==> src/rtl/i2s_mic_rx_pkg.sv <==
// Shared constants, state encoding and frame helpers for the I2S microphone receiver.
// The frame is two 32-bit slots, and word select is high for bit positions 31..62.
package i2s_mic_rx_pkg;

  localparam int SLOT_BITS      = 32;
  localparam int FRAME_BITS     = 64;
  localparam int DATA_W_DEFAULT = 18;

  typedef enum logic {
    IDLE = 1'b0,
    RUN  = 1'b1
  } state_t;

  // ws leads each slot MSB by one bit: high for b=31..62, low otherwise
  function automatic logic ws_for_bit(input logic [5:0] b);
    return (b >= 6'(SLOT_BITS - 1)) && (b <= 6'(FRAME_BITS - 2));
  endfunction

endpackage

==> src/rtl/i2s_mic_rx_sck.sv <==
// Bit-clock generator: divides clk into ada_sck and emits the strobes the receiver uses.
// The last cycle of the high phase is also the edge where sck falls, so both strobes coincide.
module i2s_sck_gen
  import i2s_mic_rx_pkg::*;
#(
  parameter int CLK_DIV = 8
) (
  input  logic clk,
  input  logic rst,
  input  logic run,
  output logic sck,
  output logic sck_rise_last,
  output logic sck_fall
);

  localparam logic [7:0] LAST = 8'(CLK_DIV - 1);

  logic [7:0] cnt_r;
  logic       sck_r;
  logic       tick_s;

  assign tick_s = run && (cnt_r == LAST);

  // Half-period divider; held at zero with sck low whenever not running
  always_ff @(posedge clk) begin
    if (rst) begin
      cnt_r <= 8'd0;
      sck_r <= 1'b0;
    end else if (!run) begin
      cnt_r <= 8'd0;
      sck_r <= 1'b0;
    end else if (cnt_r == LAST) begin
      cnt_r <= 8'd0;
      sck_r <= ~sck_r;
    end else begin
      cnt_r <= cnt_r + 8'd1;
    end
  end

  assign sck           = sck_r;
  assign sck_rise_last = tick_s && sck_r;
  assign sck_fall      = tick_s && sck_r;

endmodule

==> src/rtl/i2s_mic_rx.sv <==
// I2S microphone receiver: drives sck/ws, captures the left slot MSB first and
// presents it through a one-deep holding register with a sticky overrun flag.
module i2s_mic_rx
  import i2s_mic_rx_pkg::*;
#(
  parameter int CLK_DIV = 8,
  parameter int DATA_W  = DATA_W_DEFAULT
) (
  input  logic              clk,
  input  logic              rst,
  input  logic              en,
  output logic              ada_sck,
  output logic              ada_ws,
  input  logic              ada_sd,
  output logic              ada_lrs,
  output logic [DATA_W-1:0] sample,
  output logic              sample_valid,
  input  logic              sample_ready,
  output logic              overrun,
  input  logic              overrun_clr
);

  state_t              state_r, state_next_s;
  logic                run_s, sck_s, sck_rise_last_s, sck_fall_s;
  logic                sd_meta_r, sd_sync_r;
  logic [5:0]          bit_r;
  logic                ws_r, done_r;
  logic [DATA_W-1:0]   shift_r, sample_r;
  logic                valid_r, overrun_r;
  logic                in_data_s, last_bit_s, accept_s, drop_s;

  assign run_s = (state_r == RUN);

  i2s_sck_gen #(.CLK_DIV(CLK_DIV)) u_sck (
    .clk          (clk),
    .rst          (rst),
    .run          (run_s),
    .sck          (sck_s),
    .sck_rise_last(sck_rise_last_s),
    .sck_fall     (sck_fall_s)
  );

  // State register
  always_ff @(posedge clk) begin
    if (rst) begin
      state_r <= IDLE;
    end else begin
      state_r <= state_next_s;
    end
  end

  // Next-state logic
  always_comb begin
    state_next_s = state_r;
    case (state_r)
      IDLE:    if (en) state_next_s = RUN;  else state_next_s = IDLE;
      RUN:     if (!en) state_next_s = IDLE; else state_next_s = RUN;
      default: state_next_s = IDLE;
    endcase
  end

  // Two-flop synchronizer for the asynchronous mic data
  always_ff @(posedge clk) begin
    if (rst) begin
      sd_meta_r <= 1'b0;
      sd_sync_r <= 1'b0;
    end else begin
      sd_meta_r <= ada_sd;
      sd_sync_r <= sd_meta_r;
    end
  end

  assign in_data_s  = (int'(bit_r) < DATA_W);
  assign last_bit_s = (int'(bit_r) == DATA_W - 1);

  // Bit position, word select and left-slot shift register; idle parks at b=63
  always_ff @(posedge clk) begin
    if (rst || !run_s) begin
      bit_r   <= 6'd63;
      ws_r    <= 1'b0;
      shift_r <= '0;
      done_r  <= 1'b0;
    end else begin
      done_r <= sck_rise_last_s && last_bit_s;
      if (sck_rise_last_s && in_data_s) begin
        shift_r <= {shift_r[DATA_W-2:0], sd_sync_r};
      end
      if (sck_fall_s) begin
        bit_r <= bit_r + 6'd1;
        ws_r  <= ws_for_bit(bit_r + 6'd1);
      end
    end
  end

  assign accept_s = done_r && (!valid_r || sample_ready);
  assign drop_s   = done_r && valid_r && !sample_ready;

  // Holding register, valid handshake and sticky overrun (set beats clear)
  always_ff @(posedge clk) begin
    if (rst) begin
      sample_r  <= '0;
      valid_r   <= 1'b0;
      overrun_r <= 1'b0;
    end else begin
      if (accept_s) begin
        sample_r <= shift_r;
        valid_r  <= 1'b1;
      end else if (valid_r && sample_ready) begin
        valid_r <= 1'b0;
      end
      if (drop_s) begin
        overrun_r <= 1'b1;
      end else if (overrun_clr) begin
        overrun_r <= 1'b0;
      end
    end
  end

  assign ada_sck      = sck_s;
  assign ada_ws       = ws_r;
  assign ada_lrs      = 1'b0;
  assign sample       = sample_r;
  assign sample_valid = valid_r;
  assign overrun      = overrun_r;

endmodule

==> config.mk <==
export PLATFORM = asap7
export DESIGN_NAME = i2s_mic_rx
export DESIGN_NICKNAME = d
export VERILOG_FILES = /design/src/rtl/i2s_mic_rx_pkg.sv /design/src/rtl/i2s_mic_rx_sck.sv /design/src/rtl/i2s_mic_rx.sv
export SDC_FILE = /design/constraint.sdc
export NUM_CORES = 1
export LEC_CHECK = 0
export BUFFER_PORTS_ARGS = -buffer_cell BUFx2_ASAP7_75t_R
export CORE_ASPECT_RATIO = 1.75
export CORE_MARGIN = 1.5
export CORE_UTILIZATION = 43
export CORNER = TC
export DETAILED_ROUTE_END_ITERATION = 10
export HOLD_SLACK_MARGIN = 8.0
export PLACE_DENSITY_LB_ADDON = 0.25
export SYNTH_ARGS = -nofsm -noshare
export SYNTH_HDL_FRONTEND = slang
export SYNTH_SLANG_ARGS = --single-unit
==> constraint.sdc <==
# times in ps, capacitances in fF
create_clock -name clk -period 350 [get_ports clk]
set_input_delay 35 -clock clk [delete_from_list [all_inputs] [get_ports clk]]
set_output_delay 35 -clock clk [all_outputs]
set_load 2 [all_outputs]
==> asap7_excerpts/config.mk <==
# Some lines of asap7/config.mk
# The design's config.mk overrides what is set with ?=.
export DONT_USE_CELLS          = *x1p*_ASAP7* *xp*_ASAP7*
export DONT_USE_CELLS          += SDF* ICG*
export IO_PLACER_H             ?= M4
export IO_PLACER_V             ?= M5
export PLACE_DENSITY ?= 0.60
export MIN_ROUTING_LAYER       ?= M2
export MIN_CLK_ROUTING_LAYER   ?= M4
export MAX_ROUTING_LAYER       ?= M7
==> asap7_excerpts/tech.lef <==
# Some lines of asap7/lef/asap7_tech_1x_201209.lef
LAYER M2
  TYPE ROUTING ;
  DIRECTION HORIZONTAL ;
  WIDTH 0.018 ;
  PITCH 0.045 0.036 ;
END M2
LAYER M3
  TYPE ROUTING ;
  DIRECTION VERTICAL ;
  PITCH 0.036 ;
  WIDTH 0.018 ;
END M3
LAYER M4
  TYPE ROUTING ;
  DIRECTION HORIZONTAL ;
  PITCH 0.048 ;
  WIDTH 0.024 ;
END M4
LAYER M5
  TYPE ROUTING ;
  DIRECTION VERTICAL ;
  PITCH 0.048 ;
  WIDTH 0.024 ;
END M5
LAYER M6
  TYPE ROUTING ;
  DIRECTION HORIZONTAL ;
  PITCH 0.064 ;
  WIDTH 0.032 ;
END M6
LAYER M7
  TYPE ROUTING ;
  DIRECTION VERTICAL ;
  PITCH 0.064 ;
  WIDTH 0.032 ;
  TYPE ROUTING ;
  DIRECTION VERTICAL ;
END M7
# Some lines of asap7/lef/asap7sc7p5t_28_R_1x_220121a.lef
SITE asap7sc7p5t
  CLASS CORE ;
  SIZE 0.054 BY 0.270 ;
END asap7sc7p5t
==> asap7_excerpts/setRC.tcl <==
# Some lines of asap7/setRC.tcl
# Resistance in kohm and capacitance in fF, per um of wire. Final timing uses extracted values instead.
set_layer_rc -layer M2 -resistance 4.62311E-02 -capacitance 1.84542E-01
set_layer_rc -layer M3 -resistance 3.63251E-02 -capacitance 1.53955E-01
set_layer_rc -layer M4 -resistance 2.03083E-02 -capacitance 1.89434E-01
set_layer_rc -layer M5 -resistance 1.93005E-02 -capacitance 1.71593E-01
set_layer_rc -layer M6 -resistance 1.18619E-02 -capacitance 1.76146E-01
set_layer_rc -layer M7 -resistance 1.25311E-02 -capacitance 1.47030E-01
set_wire_rc -signal -resistance 3.23151E-02 -capacitance 1.73323E-01
set_wire_rc -clock -resistance 5.13971E-02 -capacitance 1.44549E-01
==> asap7_excerpts/cells.lib <==
/* An excerpt, not the whole library; the values are those that the flow read. Cells: for some kinds
   of gate, the type with the most total area after synthesis of the first run. Some cells of the
   worst setup path after synthesis of the first run are included. Delay tables are given for some
   arcs of that path, cut to the rows and columns near its slews and loads. Where several tables fit
   an arc's edges, the slowest sets its delay; tables that set no delay on this path are left out.
   All files have the units and conditions of the first. Other cells, attributes and tables are
   omitted. */
/* asap7/lib/NLDM/asap7sc7p5t_AO_RVT_TT_nldm_211120.lib.gz */
library (asap7sc7p5t_AO_RVT_TT_nldm_211120) {
  delay_model : table_lookup;
  capacitive_load_unit (1,ff);
  leakage_power_unit : "1pW";
  time_unit : "1ps";
  voltage_unit : "1V";
  nom_temperature : 25;
  nom_voltage : 0.7;
  operating_conditions (PVT_0P7V_25C) {
    process : 1;
    temperature : 25;
    voltage : 0.7;
  }
  lu_table_template (delay_template_7x7_x1) {
    variable_1 : input_net_transition;
    variable_2 : total_output_net_capacitance;
  }
  cell (AOI211x1_ASAP7_75t_R) {
    area : 0.17496;
    leakage_power () {
      value : 89.8689;
    }
    pin (Y) {
      direction : output;
      function : "(!A1 * !B * !C) + (!A2 * !B * !C)";
      timing () {
        related_pin : "B";
        timing_sense : negative_unate;
        timing_type : combinational;
        when : "(!A1 * A2 * !C)";
        cell_rise (delay_template_7x7_x1) {
          index_1 ("5, 10");
          index_2 ("0.72, 1.44");
          values ( \
            "12.9564, 17.1978", \
            "14.2052, 18.4741" \
          );
        }
      }
    }
    pin (A1) {
      direction : input;
      capacitance : 0.821352;
      rise_capacitance : 0.813361;
      fall_capacitance : 0.821352;
    }
    pin (A2) {
      direction : input;
      capacitance : 0.905058;
      rise_capacitance : 0.889274;
      fall_capacitance : 0.905058;
    }
    pin (B) {
      direction : input;
      capacitance : 0.880672;
      rise_capacitance : 0.866963;
      fall_capacitance : 0.880672;
    }
    pin (C) {
      direction : input;
      capacitance : 0.96419;
      rise_capacitance : 0.96419;
      fall_capacitance : 0.96351;
    }
  }
}
/* asap7/lib/NLDM/asap7sc7p5t_INVBUF_RVT_TT_nldm_220122.lib.gz */
library (asap7sc7p5t_INVBUF_RVT_TT_nldm_211120) {
  lu_table_template (delay_template_7x7_x1) {
    variable_1 : input_net_transition;
    variable_2 : total_output_net_capacitance;
  }
  cell (BUFx3_ASAP7_75t_R) {
    area : 0.08748;
    pin (Y) {
      direction : output;
      function : "A";
      timing () {
        related_pin : "A";
        timing_sense : positive_unate;
        timing_type : combinational;
        cell_fall (delay_template_7x7_x1) {
          index_1 ("40, 80");
          index_2 ("2.88, 5.76, 11.52, 23.04");
          values ( \
            "30.5576, 34.4179, 41.1153, 53.6814", \
            "39.3076, 43.3931, 50.3196, 63.009" \
          );
        }
      }
    }
    pin (A) {
      direction : input;
      capacitance : 0.62959;
      rise_capacitance : 0.62959;
      fall_capacitance : 0.629566;
    }
  }
}
/* asap7/lib/NLDM/asap7sc7p5t_OA_RVT_TT_nldm_211120.lib.gz */
library (asap7sc7p5t_OA_RVT_TT_nldm_211120) {
  lu_table_template (delay_template_7x7_x1) {
    variable_1 : input_net_transition;
    variable_2 : total_output_net_capacitance;
  }
  cell (OA21x2_ASAP7_75t_R) {
    area : 0.10206;
    leakage_power () {
      value : 177.822;
    }
    pin (Y) {
      direction : output;
      function : "(A1 * B) + (A2 * B)";
      timing () {
        related_pin : "A2";
        timing_sense : positive_unate;
        timing_type : combinational;
        cell_fall (delay_template_7x7_x1) {
          index_1 ("10, 20");
          index_2 ("1.44, 2.88");
          values ( \
            "25.1128, 28.5773", \
            "28.2634, 31.7266" \
          );
        }
      }
    }
    pin (A1) {
      direction : input;
      capacitance : 0.554684;
      rise_capacitance : 0.547145;
      fall_capacitance : 0.554684;
    }
    pin (A2) {
      direction : input;
      capacitance : 0.584891;
      rise_capacitance : 0.583924;
      fall_capacitance : 0.584891;
    }
    pin (B) {
      direction : input;
      capacitance : 0.572654;
      rise_capacitance : 0.572654;
      fall_capacitance : 0.565111;
    }
  }
}
/* asap7/lib/NLDM/asap7sc7p5t_SEQ_RVT_TT_nldm_220123.lib */
library (asap7sc7p5t_SEQ_RVT_TT_nldm_220123) {
  lu_table_template (delay_template_7x7) {
    variable_1 : input_net_transition;
    variable_2 : total_output_net_capacitance;
  }
  cell (DFFHQNx1_ASAP7_75t_R) {
    area : 0.2916;
    leakage_power () {
      value : 229.737;
    }
    pin (QN) {
      direction : output;
      function : "IQN";
      timing () {
        related_pin : "CLK";
        timing_sense : non_unate;
        timing_type : rising_edge;
        cell_fall (delay_template_7x7) {
          index_1 ("5, 10");
          index_2 ("1.44, 2.88, 5.76");
          values ( \
            "50.6291, 58.9449, 71.3712", \
            "52.3665, 60.6831, 73.1098" \
          );
        }
      }
    }
    pin (CLK) {
      direction : input;
      capacitance : 0.474736;
      rise_capacitance : 0.474467;
      fall_capacitance : 0.474736;
    }
    pin (D) {
      direction : input;
      capacitance : 0.558822;
      rise_capacitance : 0.558822;
      fall_capacitance : 0.555706;
    }
    ff (IQN,IQNN) {
      clocked_on : "CLK";
      next_state : "!D";
    }
  }
}
/* asap7/lib/NLDM/asap7sc7p5t_SIMPLE_RVT_TT_nldm_211120.lib.gz */
library (asap7sc7p5t_SIMPLE_RVT_TT_nldm_211120) {
  lu_table_template (delay_template_7x7_x1) {
    variable_1 : input_net_transition;
    variable_2 : total_output_net_capacitance;
  }
  cell (NAND2x1_ASAP7_75t_R) {
    area : 0.08748;
    leakage_power () {
      value : 91.2355;
    }
    pin (Y) {
      direction : output;
      function : "(!A) + (!B)";
    }
    pin (A) {
      direction : input;
      capacitance : 0.990183;
      rise_capacitance : 0.990183;
      fall_capacitance : 0.953971;
    }
    pin (B) {
      direction : input;
      capacitance : 0.990331;
      rise_capacitance : 0.988843;
      fall_capacitance : 0.990331;
    }
  }
  cell (NAND3x1_ASAP7_75t_R) {
    area : 0.16038;
    pin (Y) {
      direction : output;
      function : "(!A) + (!B) + (!C)";
      timing () {
        related_pin : "A";
        timing_sense : negative_unate;
        timing_type : combinational;
        cell_fall (delay_template_7x7_x1) {
          index_1 ("20, 40, 80");
          index_2 ("1.44, 2.88, 5.76, 11.52");
          values ( \
            "13.2876, 17.7969, 25.8329, 41.9126", \
            "16.8545, 22.8364, 32.2364, 48.2353", \
            "20.8201, 29.0211, 41.6064, 60.9784" \
          );
        }
      }
    }
    pin (A) {
      direction : input;
      capacitance : 1.29358;
      rise_capacitance : 1.29249;
      fall_capacitance : 1.29358;
    }
    pin (B) {
      direction : input;
      capacitance : 1.26033;
      rise_capacitance : 1.26033;
      fall_capacitance : 1.20717;
    }
    pin (C) {
      direction : input;
      capacitance : 1.208;
      rise_capacitance : 1.208;
      fall_capacitance : 1.14982;
    }
  }
}
== Word level (Yosys, flattened, before mapping) ==
Cells that the tools add are included.

* Register bits after elaboration: 58
* Input port bits: 6
* Output and inout bits: 23
* Word-level logic and storage cells: 44

* $add $sub $neg: 2
* Magnitude comparators: 3
* Equal/unequal tests: 2
* Multiplexer cells: 5
* Bitwise gates (word level): 2
* Reductions and logical operators: 18

{| class="wikitable"
|+ Operators by type and width
! kind !! count
|-
| logical AND 1 bit || 9
|-
| adder 8 x 1 -> 8 bit, second input constant || 1
|-
| == test 8 x 3 -> 1 bit, second input constant || 1
|-
| adder 6 x 1 -> 6 bit, second input constant || 1
|-
| == test 6 bit, second input constant || 1
|-
| >= comparator 6 x 5 -> 1 bit, second input constant || 1
|-
| <= comparator 6 bit, second input constant || 1
|-
| less-than comparator 6 x 5 -> 1 bit, second input constant || 1
|-
| 2-to-1 mux 1 bit || 5
|-
| nonzero test 2 bit || 2
|-
| logical NOT 1 bit || 3
|-
| OR reduction 3 bit || 1
|-
| logical OR 1 bit || 2
|-
| inverter 1 bit || 2
|-
| OR reduction 2 bit || 1
|}

== Depth between registers and ports, before layout ==
Gate-level depths: netlist of the first run.

* Depth in word-level cells: 4
* Gate-level depth with buffers: 7
* Depth with buffers taken out: 4

== Hierarchy ==
From an unflattened synthesis of the first run, not the netlist that was laid out.

* Cell total of the unflattened synthesis: 238
* Area, all modules: 33.928 um2

{| class="wikitable"
|+ Modules (own cells, without submodules)
! module !! times used !! cells an instance !! area each (um2) !! seq. area each (um2)
|-
| i2s_mic_rx || 1 || 195 || 27.848 || 14.288
|-
| i2s_sck_gen || 1 || 43 || 6.080 || 2.624
|}

== Worst setup path before layout of the first run ==
No wires, ideal clock.

* Path kind: reg2reg
* Start point: register u_sck.cnt_r[0]
* End point: register shift_r[10]
* Library setup time: 20.3 ps
* Arrival: 218.4 ps
* Data required time: 329.7 ps
* Setup slack: 111.3 ps
* Stages on the path, launching flop included: 7
* Path buffers: 2
* Clock period less this slack: 238.7 ps
* Cells stage by stage: DFFHQNx1 -> NOR3x1 -> BUFx2 -> NAND3x1 -> BUFx3 -> OA21x2 -> AOI211x1

* Longest elaborated chain between the ends: 4

{| class="wikitable"
|+ Ends and longest elaborated chain
! item !! line !! source
|-
| start: declaration || i2s_mic_rx_sck.sv:18 || <nowiki>logic [7:0] cnt_r;</nowiki>
|-
| start signal: assignment || i2s_mic_rx_sck.sv:36 || <nowiki>cnt_r <= cnt_r + 8'd1;</nowiki>
|-
| == test 8 x 3 -> 1 bit || i2s_mic_rx_sck.sv:22 || <nowiki>assign tick_s = run && (cnt_r == LAST);</nowiki>
|-
| logical AND 1 bit || i2s_mic_rx_sck.sv:22 ||
|-
| logical AND 1 bit || i2s_mic_rx_sck.sv:41 || <nowiki>assign sck_rise_last = tick_s && sck_r;</nowiki>
|-
| logical AND 1 bit || i2s_mic_rx.sv:85 || <nowiki>if (sck_rise_last_s && in_data_s) begin</nowiki>
|-
| end signal: assignment || i2s_mic_rx.sv:86 || <nowiki>shift_r <= {shift_r[DATA_W-2:0], sd_sync_r};</nowiki>
|-
| end: declaration || i2s_mic_rx.sv:28 || <nowiki>logic [DATA_W-1:0] shift_r, sample_r;</nowiki>
|}

Every way passes these cells.
A chain may end at the register's enable or synchronous reset.

== Final worst setup path of the first run ==
* Start point: register u_sck.cnt_r[0]
* End point: register shift_r[2]

The elaborated chain is that of the path after synthesis.

== The excerpt's cells in the synthesized netlist of the first run ==
{| class="wikitable"
|+ Instances and area
! cell !! count !! area of all instances (um2)
|-
| DFFHQNx1 || 58 || 16.913
|-
| AOI211x1 || 18 || 3.149
|-
| OA21x2 || 24 || 2.449
|-
| NAND2x1 || 27 || 2.362
|-
| NAND3x1 || 1 || 0.160
|-
| BUFx3 || 1 || 0.087
|-
| other types (23) || 117 || 10.935
|-
| total || 246 || 36.056
|}

== Cell delays on the worst setup path before layout of the first run ==
No wires, ideal clock.

* Path kind: reg2reg
* Launch clock arrival: 0.0 ps

{| class="wikitable"
|+ Arcs
! cell !! pins !! edge in and out !! input transition (ps) !! load capacitance (fF) !! arc delay (ps) !! output arrival (ps)
|-
| DFFHQNx1 || CLK->QN || rise->fall || 0.0 || 3.77 || 61.1 || 61.1
|-
| NOR3x1 || A->Y || fall->rise || 40.6 || 1.12 || 18.7 || 79.7
|-
| BUFx2 || A->Y || rise->rise || 25.3 || 6.92 || 35.3 || 115.1
|-
| NAND3x1 || A->Y || rise->fall || 34.1 || 5.31 || 28.9 || 144.0
|-
| BUFx3 || A->Y || fall->fall || 41.3 || 5.85 || 34.8 || 178.8
|-
| OA21x2 || A2->Y || fall->fall || 18.5 || 0.88 || 26.4 || 205.2
|-
| AOI211x1 || B->Y || fall->rise || 9.6 || 0.56 || 13.2 || 218.4
|}

* Arrival: 218.4 ps
* Data required time: 329.7 ps
* Setup slack: 111.3 ps

==> run metrics, run 1 <==
count of cell types in the netlist=29; FILL cells=roughly 430; P_leak=about 37 nW; Die H=between 15 and 20 µm; P per Cell Area=around 8500 mW/mm²; maxcap violations=0; Fmax=~3800 MHz; Tightest Pin Transition=around 130 ps; Synthesized Nets=around 250; synth-to-layout area growth=14.9%; first-pass GRT wire length=approximately 900 µm; postcts setup bufs=0; Final Skew=approximately 3.2 ps; reg-to-reg critical path startpoint=u_sck.cnt_r[0]; drt pass-1 iters=3; Mapped Area=36.1 µm²; Max IR drop VDD=around 1.9 mV; cts bufs inserted=9; First DRT Iteration DRCs=39; predominant post-synthesis flop cell=DFFHQNx1; RSZ-0062 raised after global routing=false; Non-Filler Instances=370; total power=0.353 mW; largest net degree at the start of global routing=37; worst skew pair latency=around 60 ps; die width=just under 10 µm; post-synthesis cell count=246; post-layout min period=between 200 and 300 ps; clk buf depth=2; worst reg-to-reg path cell count=4; Worst Path Required=394 ps; # DRC=0; sequential area share after synthesis=0.469; WHS Path Cells=3; worst-path fanout max=18; # IOs=29; Hold WC Path Type=input pin to flop; Rows=between 40 and 50; GRT Util Overall=0.0470; Synth warnings=1; RePlAce Congestion=between 0.5 and 0.6; Worst EP arrival=310 ps; Total Nets Final=approximately 280; RR Endpoint=shift_r[2]; total grt overflow=0; die area=roughly 150 µm²; FF+latch area=between 15 and 20 µm²; Final setup viols=0; Starting Density=0.443; core area=a little over 80 µm²; Post-Route WL=536 µm; fin crit share=0.759; critical path class=flop to flop; area of the multi-input gates=16.1 µm²; R2R Setup Slk=84 ps; Post-Syn Area per Cell=roughly 0.15 µm²; via-per-instance ratio=between 5 and 6; CP Launch Type=flop; Hold Violations, Final=0; Reg clk slew, reported paths=around 19 ps; status=completed; drt wl/cell=roughly 1.4 µm; number of clock sinks=58; H-tree depth=3; Slew Limit Fails=0; Setup TNS Final=0 ps; CTS tree=done; HP Start=rst; Inst Count DP=approximately 350; Synth async-reset ratio=0; layout cell share with drive strength beyond 1=0.408; Slew HR=0.599; port buffer count=27; vias in the first global route=between 2000 and 2500; hold endpoint=sd_sync_r; HPWL after DPL=roughly 380 µm; via count=roughly 2100; CTS root buf=BUFx4; crit end category=flop; post-route ant nets=0; Hold Worst Slack=between 8 and 9 ps; n_diodes=0; Yosys reg bits=58
==> worst max-delay path, stage by stage, from the launching register on <==
cell      delay [ps]
DFFHQNx1          69
NOR3x1            53
NAND3x1           66
OA21x2            44
AOI211x1          15
==> layout make-up <==
type,instances,area share
Sequential cell,58,0.408
Multi-Input combinational cell,140,0.390
Timing Repair Buffer,37,0.0662
Tap cell,88,0.0619
Clock buffer,14,0.0384
Inverter,31,0.0331
Clock inverter,1,0.00176
Tie cell,1,0.00106
==> power by group <==
part | switching [mW] | total (mW) | internal, mW
clock network | 0.0674 | 0.149 | 0.0816
logic | 0.00417 | 0.00718 | 0.00299
registers | 0.000701 | 0.197 | 0.196
total | 0.0722 | 0.353 | 0.281
==> cell families after synthesis <==
family                    after synthesis  synth area share
xor gates and xnor gates                8            0.0356
DFF                                    58             0.469
and+or+nand+nor                        68             0.182
buffers and inverters                  47            0.0821
other                                   1           0.00121
AOI/OAI and AO/OA                      64             0.230
==> cells in the mapped netlist (all sizes together), types with 2 or more instances <==
| cell | n | area [µm²] |
|---|---|---|
| AND2 | 7 | 0.612 |
| AND3 | 5 | 0.437 |
| AND4 | 5 | 0.510 |
| AND5 | 4 | 0.642 |
| AOI211 | 18 | 3.15 |
| BUF | 16 | 1.59 |
| DFFHQN | 58 | 16.9 |
| INV | 31 | 1.37 |
| NAND2 | 27 | 2.36 |
| NOR2 | 8 | 0.700 |
| NOR3 | 2 | 0.321 |
| OA21 | 24 | 2.45 |
| OA211 | 18 | 2.10 |
| OAI21 | 2 | 0.233 |
| OR2 | 3 | 0.262 |
| OR3 | 4 | 0.350 |
| XNOR2 | 4 | 0.642 |
| XOR2 | 4 | 0.642 |
==> state kept, by name, summed over array words and instances (netlist names) <==
| signal | count |
|---|---|
| sd_meta_r | 1 |
| u_sck.cnt_r | 8 |
| run_s | 1 |
| u_sck.sck | 1 |
| sd_sync_r | 1 |
| shift_r | 18 |
| sample_valid | 1 |
| ada_ws | 1 |
| sample | 18 |
| bit_r | 6 |
| overrun | 1 |
| done_r | 1 |
==> stage by stage <==
stage / util / worst slack, ps / cell area (µm²)
2_1_floorplan: - / 111 / 36.1
3_3_place_gp: 0.482 / 93.9 / 39.3
3_5_place_dp: 0.482 / 89.7 / 39.3
4_1_cts: 0.509 / 83.9 / 41.4
5_1_grt: 0.509 / 71.4 / 41.4
6_report: 0.509 / 84.3 / 41.4
==> worst max-delay path by stage <==
stage                   start     endpoint  slack [ps]  cells after the start
4_1_cts        u_sck.cnt_r[0]   shift_r[2]          84                      4
5_1_grt        u_sck.cnt_r[0]   shift_r[8]          71                      4
3_3_place_gp   u_sck.cnt_r[0]   shift_r[4]          94                      4
6_report       u_sck.cnt_r[0]   shift_r[2]          84                      4
2_1_floorplan  u_sck.cnt_r[0]  shift_r[10]         111                      6
3_5_place_dp   u_sck.cnt_r[0]   shift_r[3]          90                      4
==> cells in the final DEF, fill, tap and decap left out, types with 4 or more instances in the layout <==
cell       n
OR3x1      4
NAND2x1   27
XOR2x2     4
BUFx2     36
DFFHQNx1  58
OA21x2    24
OA211x2   18
AOI211x1  18
NOR2x1     8
INVx1     30
AND4x1     5
AND2x2     7
BUFx4      9
XNOR2x2    4
AND3x1     5
==> layer usage <==
| layer | wire [µm] | GRT usage | vias up |
|---|---|---|---|
| M7 | 0 | 0 | - |
| M6 | 0 | 0 | 0 |
| M5 | 25 | 0.0254 | 0 |
| M4 | 27 | 0.0208 | 27 |
| M3 | 272 | 0.0961 | 66 |
| M2 | 210 | 0.0871 | 1099 |
| M1 | - | - | 895 |
==> repair_timing <==
item / in CTS / in global routing
endpoints found under the setup margin: 0 / 0
resized for setup: 0 / 0
hold buffers: 7 / 0
hold endpoints to repair: 5 / 0
Power figures use the tool's default switching activity.
==> run 2, diff against run 1 <==
==> constraint.sdc (replaced) <==
# times in ps, capacitances in fF
create_clock -name clk -period 257 [get_ports clk]
set_input_delay 25.7 -clock clk [delete_from_list [all_inputs] [get_ports clk]]
set_output_delay 25.7 -clock clk [all_outputs]
set_load 2 [all_outputs]
==> run 2 against run 1 <==
Against the previous run: flip-flop and latch count unchanged; clock skew decreased by 0.19 ps; worst hold slack improved by 5.6 ps; cell count increased by 1.6%; maximum frequency increased by 11%; non-clock buffer count increased by 9; sequential power increased by 36%; total power increased by 29%; clock power increased by 18%; global-route usage increased by 0.23 points; register-to-register slack got worse by 66 ps.
==> run metrics, run 2 (synthesis results as in run 1) <==
status=completed; CTS tree=done; # DRC=0 (unchanged); drt wl/cell=1.46 µm (+0.97%); post-layout min period=239 ps (-27.2 ps); clk buf depth=2 (unchanged); largest net degree at the start of global routing=37 (unchanged); total grt overflow=0 (unchanged); Rows=44 (unchanged); worst-path fanout max=18 (unchanged); commonest non-fill, non-tap cell in the layout=DFFHQNx1; Final setup viols=0 (unchanged); synth-to-layout area growth=16.3%; worst-path cell chain=NOR3x1 -> BUFx3 -> AND3x1 -> BUFx6f -> AOI211x1; drt pass-1 iters=2 (-1); Setup TNS Final=0 ps (unchanged); Comb power frac=0.024 (+0.004); Sequential Power Share=0.590 (+0.033); Hold Violations, Final=0 (unchanged); Pint=0.362 mW (+29%); GRT Util Overall=0.0493 (+0.00230); most frequent cells in the layout=DFFHQNx1 (58), BUFx2 (38), INVx1 (30); critical path class=flop to flop; vias in the first global route=2139 (+4.2%); Total Nets Final=293 (+3.2%); P_leak=38.8 nW (+3.7%); total power=0.455 mW (+29%); core area=81.5 µm² (unchanged); P per Cell Area=10800 mW/mm² (+27%); Final Skew=3.00 ps (-0.193 ps); via count=2129 (+2.0%); post-route ant nets=0 (unchanged); RSZ-0062 raised after global routing=false; Hold Worst Slack=14.3 ps (+5.63 ps); worst skew pair latency=60 ps (about the same); first-pass GRT wire length=947 µm (+5.1%); cts bufs inserted=9 (unchanged); Slew Limit Fails=0 (unchanged); Critical Path Slowest Stage Cell=DFFHQNx1; crit end category=flop; Clk network pwr share=0.386 (-0.036); First DRT Iteration DRCs=28 (-28%); Die H=15.1 µm (unchanged); Tightest Pin Transition=68.5 ps (-59.7 ps); FILL cells=451 (+5.6%); Post-Route WL=550 µm (+2.6%); placed cell area=39.9 µm² (+1.6%); Worst EP arrival=291 ps (-19 ps); Worst Path Required=309 ps (-85 ps); Resize count post-CTS=0 (unchanged); HPWL after DPL=396 µm (+3.7%); Reg clk slew, reported paths=18 ps (about the same); Max IR drop VDD=2.77 mV (+48%); die area=150 µm² (unchanged); fin crit share=0.928 (+0.169); Fmax=4190 MHz (+11%); Non-Filler Instances=376 (+1.6%); DP Worst Slack=21.5 ps (-68.2 ps); CP Launch Type=flop; Post-Route Utilization=0.515 (+0.00626); port buffer count=27 (unchanged); final worst slack=18.5 ps (-65.8 ps); RePlAce Congestion=0.499 (-0.66%); Inst Count DP=354 (+1.7%); via-per-instance ratio=5.66 (+0.38%); fin area=41.9 µm² (+1.2%); maxcap violations=0 (unchanged); H-tree depth=3 (unchanged); die width=9.92 µm (unchanged); n_diodes=0 (unchanged); CTS root buf=BUFx4; Switching Fraction=0.204 (about the same); layout cell share with drive strength beyond 1=0.420 (+0.0123); Starting Density=0.443 (unchanged); CP peak stage delay=70 ps (about the same); Slew HR=0.786 (+0.187); number of clock sinks=58 (unchanged); NetSw=0.0931 mW (+29%); Hold WC Path Type=input pin to flop; # IOs=29 (unchanged)
==> run 2: power groups by stage <==
stage | registers, mW | clock network, mW | logic, mW
6_report | 0.268 | 0.176 | 0.0109
2_1_floorplan | 0.278 | 0 | 0.00632
3_5_place_dp | 0.278 | 0 | 0.00877
4_1_cts | 0.268 | 0.179 | 0.0111
5_1_grt | 0.268 | 0.187 | 0.0116
3_3_place_gp | 0.278 | 0 | 0.00864
==> run 2: final cells by class <==
class | count | area, µm² | area share
Tie cell | 1 | 0.0437 | 0.00104
Tap cell | 88 | 2.57 | 0.0612
Inverter | 31 | 1.37 | 0.0327
Timing Repair Buffer | 46 | 3.60 | 0.0859
Clock buffer | 12 | 1.31 | 0.0313
Sequential cell | 58 | 16.9 | 0.403
Multi-Input combinational cell | 140 | 16.1 | 0.385
==> run 2: per-layer routing <==
metal	global-route usage	routed length [µm]
M2	0.0916	208
M3	0.103	290
M5	0.0233	21
M6	0	0
M7	0	0
M4	0.0218	30
==> run 2: timing repair <==
action                    in CTS  in global routing
hold endpoints to repair       5                  0
hold buffers                  10                  0
setup buffers                  0                  0
==> run 2: path summary, 6_finish.rpt <==
path,endpoint,slack [ps],startpoint,cells after the start
worst min register to register,sd_sync_r,50,sd_meta_r,1
worst min-delay path,sample_valid,14,sample_ready,4
worst max register to register,shift_r[11],18,u_sck.cnt_r[0],5
worst max-delay path,shift_r[11],18,u_sck.cnt_r[0],5
==> run 2: critical path, delay by kind of cell (launching register included) <==
kind / cells / cell delay [ps]
DFF: 1 / 70
AOI/OAI and AO/OA: 1 / 23
buffers and inverters: 2 / 63
and+or+nand+nor: 2 / 71
==> run 3, diff against run 2 <==
--- a/config.mk
+++ b/config.mk
@@ -5,7 +5,7 @@
 export SDC_FILE = /design/constraint.sdc
 export NUM_CORES = 1
 export LEC_CHECK = 0
-export BUFFER_PORTS_ARGS = -buffer_cell BUFx2_ASAP7_75t_R
+export BUFFER_PORTS_ARGS = -buffer_cell BUFx3_ASAP7_75t_R
 export CORE_ASPECT_RATIO = 1.75
 export CORE_MARGIN = 1.5
 export CORE_UTILIZATION = 43
==> run 3 against run 2 <==
Against the previous run: worst setup slack lost 4.5 ps; worst hold slack lost 0.99 ps; critical endpoint is now bit_r[5]; sequential share of layout area shrank 0.77 points; via count is essentially flat; wire length shrank 0.36%; global-route usage is essentially flat; cell area grew 1.9%; largest power group unchanged; count of clock-buffer cells in the layout grew 4; register-to-register slack lost 4 ps; clock power grew 22%; critical path type unchanged.
==> run metrics, run 3 (synthesis results as in run 1) <==
Inst Count DP=353 (-0.28%); worst skew pair latency=61 ps (about the same); CTS tree=done; CP Launch Type=flop; RePlAce Congestion=0.503 (+0.92%); Hold Violations, Final=0 (unchanged); Resize count post-CTS=0 (unchanged); Final Skew=3.86 ps (+0.856 ps); synth-to-layout area growth=18.6%; number of clock sinks=58 (unchanged); P per Cell Area=11600 mW/mm² (+6.6%); port buffer count=27 (unchanged); Slew HR=0.734 (-0.0514); CTS root buf=BUFx4; die area=150 µm² (unchanged); Rows=44 (unchanged); die width=9.92 µm (unchanged); cts bufs inserted=9 (unchanged); Reg clk slew, reported paths=20 ps (+2 ps); first-pass GRT wire length=943 µm (-0.42%); maxcap violations=0 (unchanged); # DRC=0 (unchanged); via count=2128 (-0.047%); H-tree depth=3 (unchanged); Tightest Pin Transition=85.0 ps (+16.5 ps); Total Nets Final=292 (-0.34%); Max IR drop VDD=2.38 mV (-14%); Die H=15.1 µm (unchanged); Fmax=4120 MHz (-1.8%); First DRT Iteration DRCs=32 (+14%); P_leak=40.9 nW (+5.4%); via-per-instance ratio=5.61 (-0.84%); Slew Limit Fails=0 (unchanged); Starting Density=0.443 (unchanged); post-route ant nets=0 (unchanged); drt wl/cell=1.45 µm (-1.2%); RSZ-0062 raised after global routing=false; core area=81.5 µm² (unchanged); HPWL after DPL=402 µm (+1.4%); fin crit share=0.945 (+0.0174); GRT Util Overall=0.0495 (+0.000212); # IOs=29 (unchanged); commonest non-fill, non-tap cell in the layout=DFFHQNx1; Worst EP arrival=290 ps (about the same); largest net degree at the start of global routing=37 (unchanged); status=completed; WHS Path Cells=4 (unchanged); Final setup viols=0 (unchanged); drt pass-1 iters=3 (+1); Hold WC Path Type=input pin to flop; post-layout min period=243 ps (+4.48 ps); Hold Worst Slack=13.4 ps (-0.989 ps); worst reg-to-reg path cell count=4 (-1); critical path class=flop to flop; vias in the first global route=2167 (+1.3%); total grt overflow=0 (unchanged); crit end category=flop; n_diodes=0 (unchanged); layout cell share with drive strength beyond 1=0.426 (+0.00598); Post-Route WL=548 µm (-0.36%); Non-Filler Instances=379 (+0.80%); most frequent cells in the layout=DFFHQNx1 (58), BUFx3 (33), INVx1 (30); Setup TNS Final=0 ps (unchanged); worst-path fanout max=11 (-7); Worst Path Required=304 ps (-5 ps); clk buf depth=2 (unchanged)
## run 3: repair_timing
action | CTS | global route
endpoints found under the hold margin | 7 | 0
hold buffers | 10 | 0
endpoints found under the setup margin | 0 | 0
setup buffers | 0 | 0
## run 3: layout make-up
cell class	instances	area [µm²]
fill	422	38.7
sequential	58	16.9
multi-input combinational	140	16.1
timing repair buffer	45	3.91
tap	88	2.57
clock buffer	16	1.82
inverter	31	1.37
tie	1	0.0437
## run 3: layer usage
layer / part of all wire / wire length [µm] / global-route usage / vias up
M5: 0.040 / 22 / 0.0265 / 0
M2: 0.36 / 199 / 0.0873 / 1125
M3: 0.54 / 298 / 0.107 / 65
M6: 0 / 0 / 0 / 0
M7: 0 / 0 / 0 / -
M4: 0.049 / 27 / 0.0197 / 26
M1: - / - / - / 912
## run 3: power breakdown
group,total [mW],switching [mW],internal [mW],leakage (nW)
Sequential,0.268,0.000991,0.267,12.7
Combinational,0.0115,0.00613,0.00533,26.0
Clock,0.215,0.0915,0.124,2.23
## run 3: through the flow
stage               total power, mW  area [µm²]  utilization  worst slack, ps
global route                  0.509        42.8        0.525             7.33
global placement              0.288        40.2        0.494             18.2
detailed placement            0.288        40.2        0.494             13.2
finish                        0.495        42.8        0.525             14.0
floorplan                     0.285        36.1            -             18.3
CTS                           0.500        42.8        0.525             14.8
## run 3: final timing paths
check | endpoint | slack [ps] | from
min reg2reg | sd_sync_r | 47 | sd_meta_r
min | sample_valid | 13 | sample_ready
max | bit_r[5] | 14 | u_sck.cnt_r[0]
max reg2reg | bit_r[5] | 14 | u_sck.cnt_r[0]
## run 3: critical path, cell delays in order, from the launching register on
cell,delay (ps)
DFFHQNx1,70
NOR3x1,51
AND5x1,58
XNOR2x2,39
NAND2x1,11
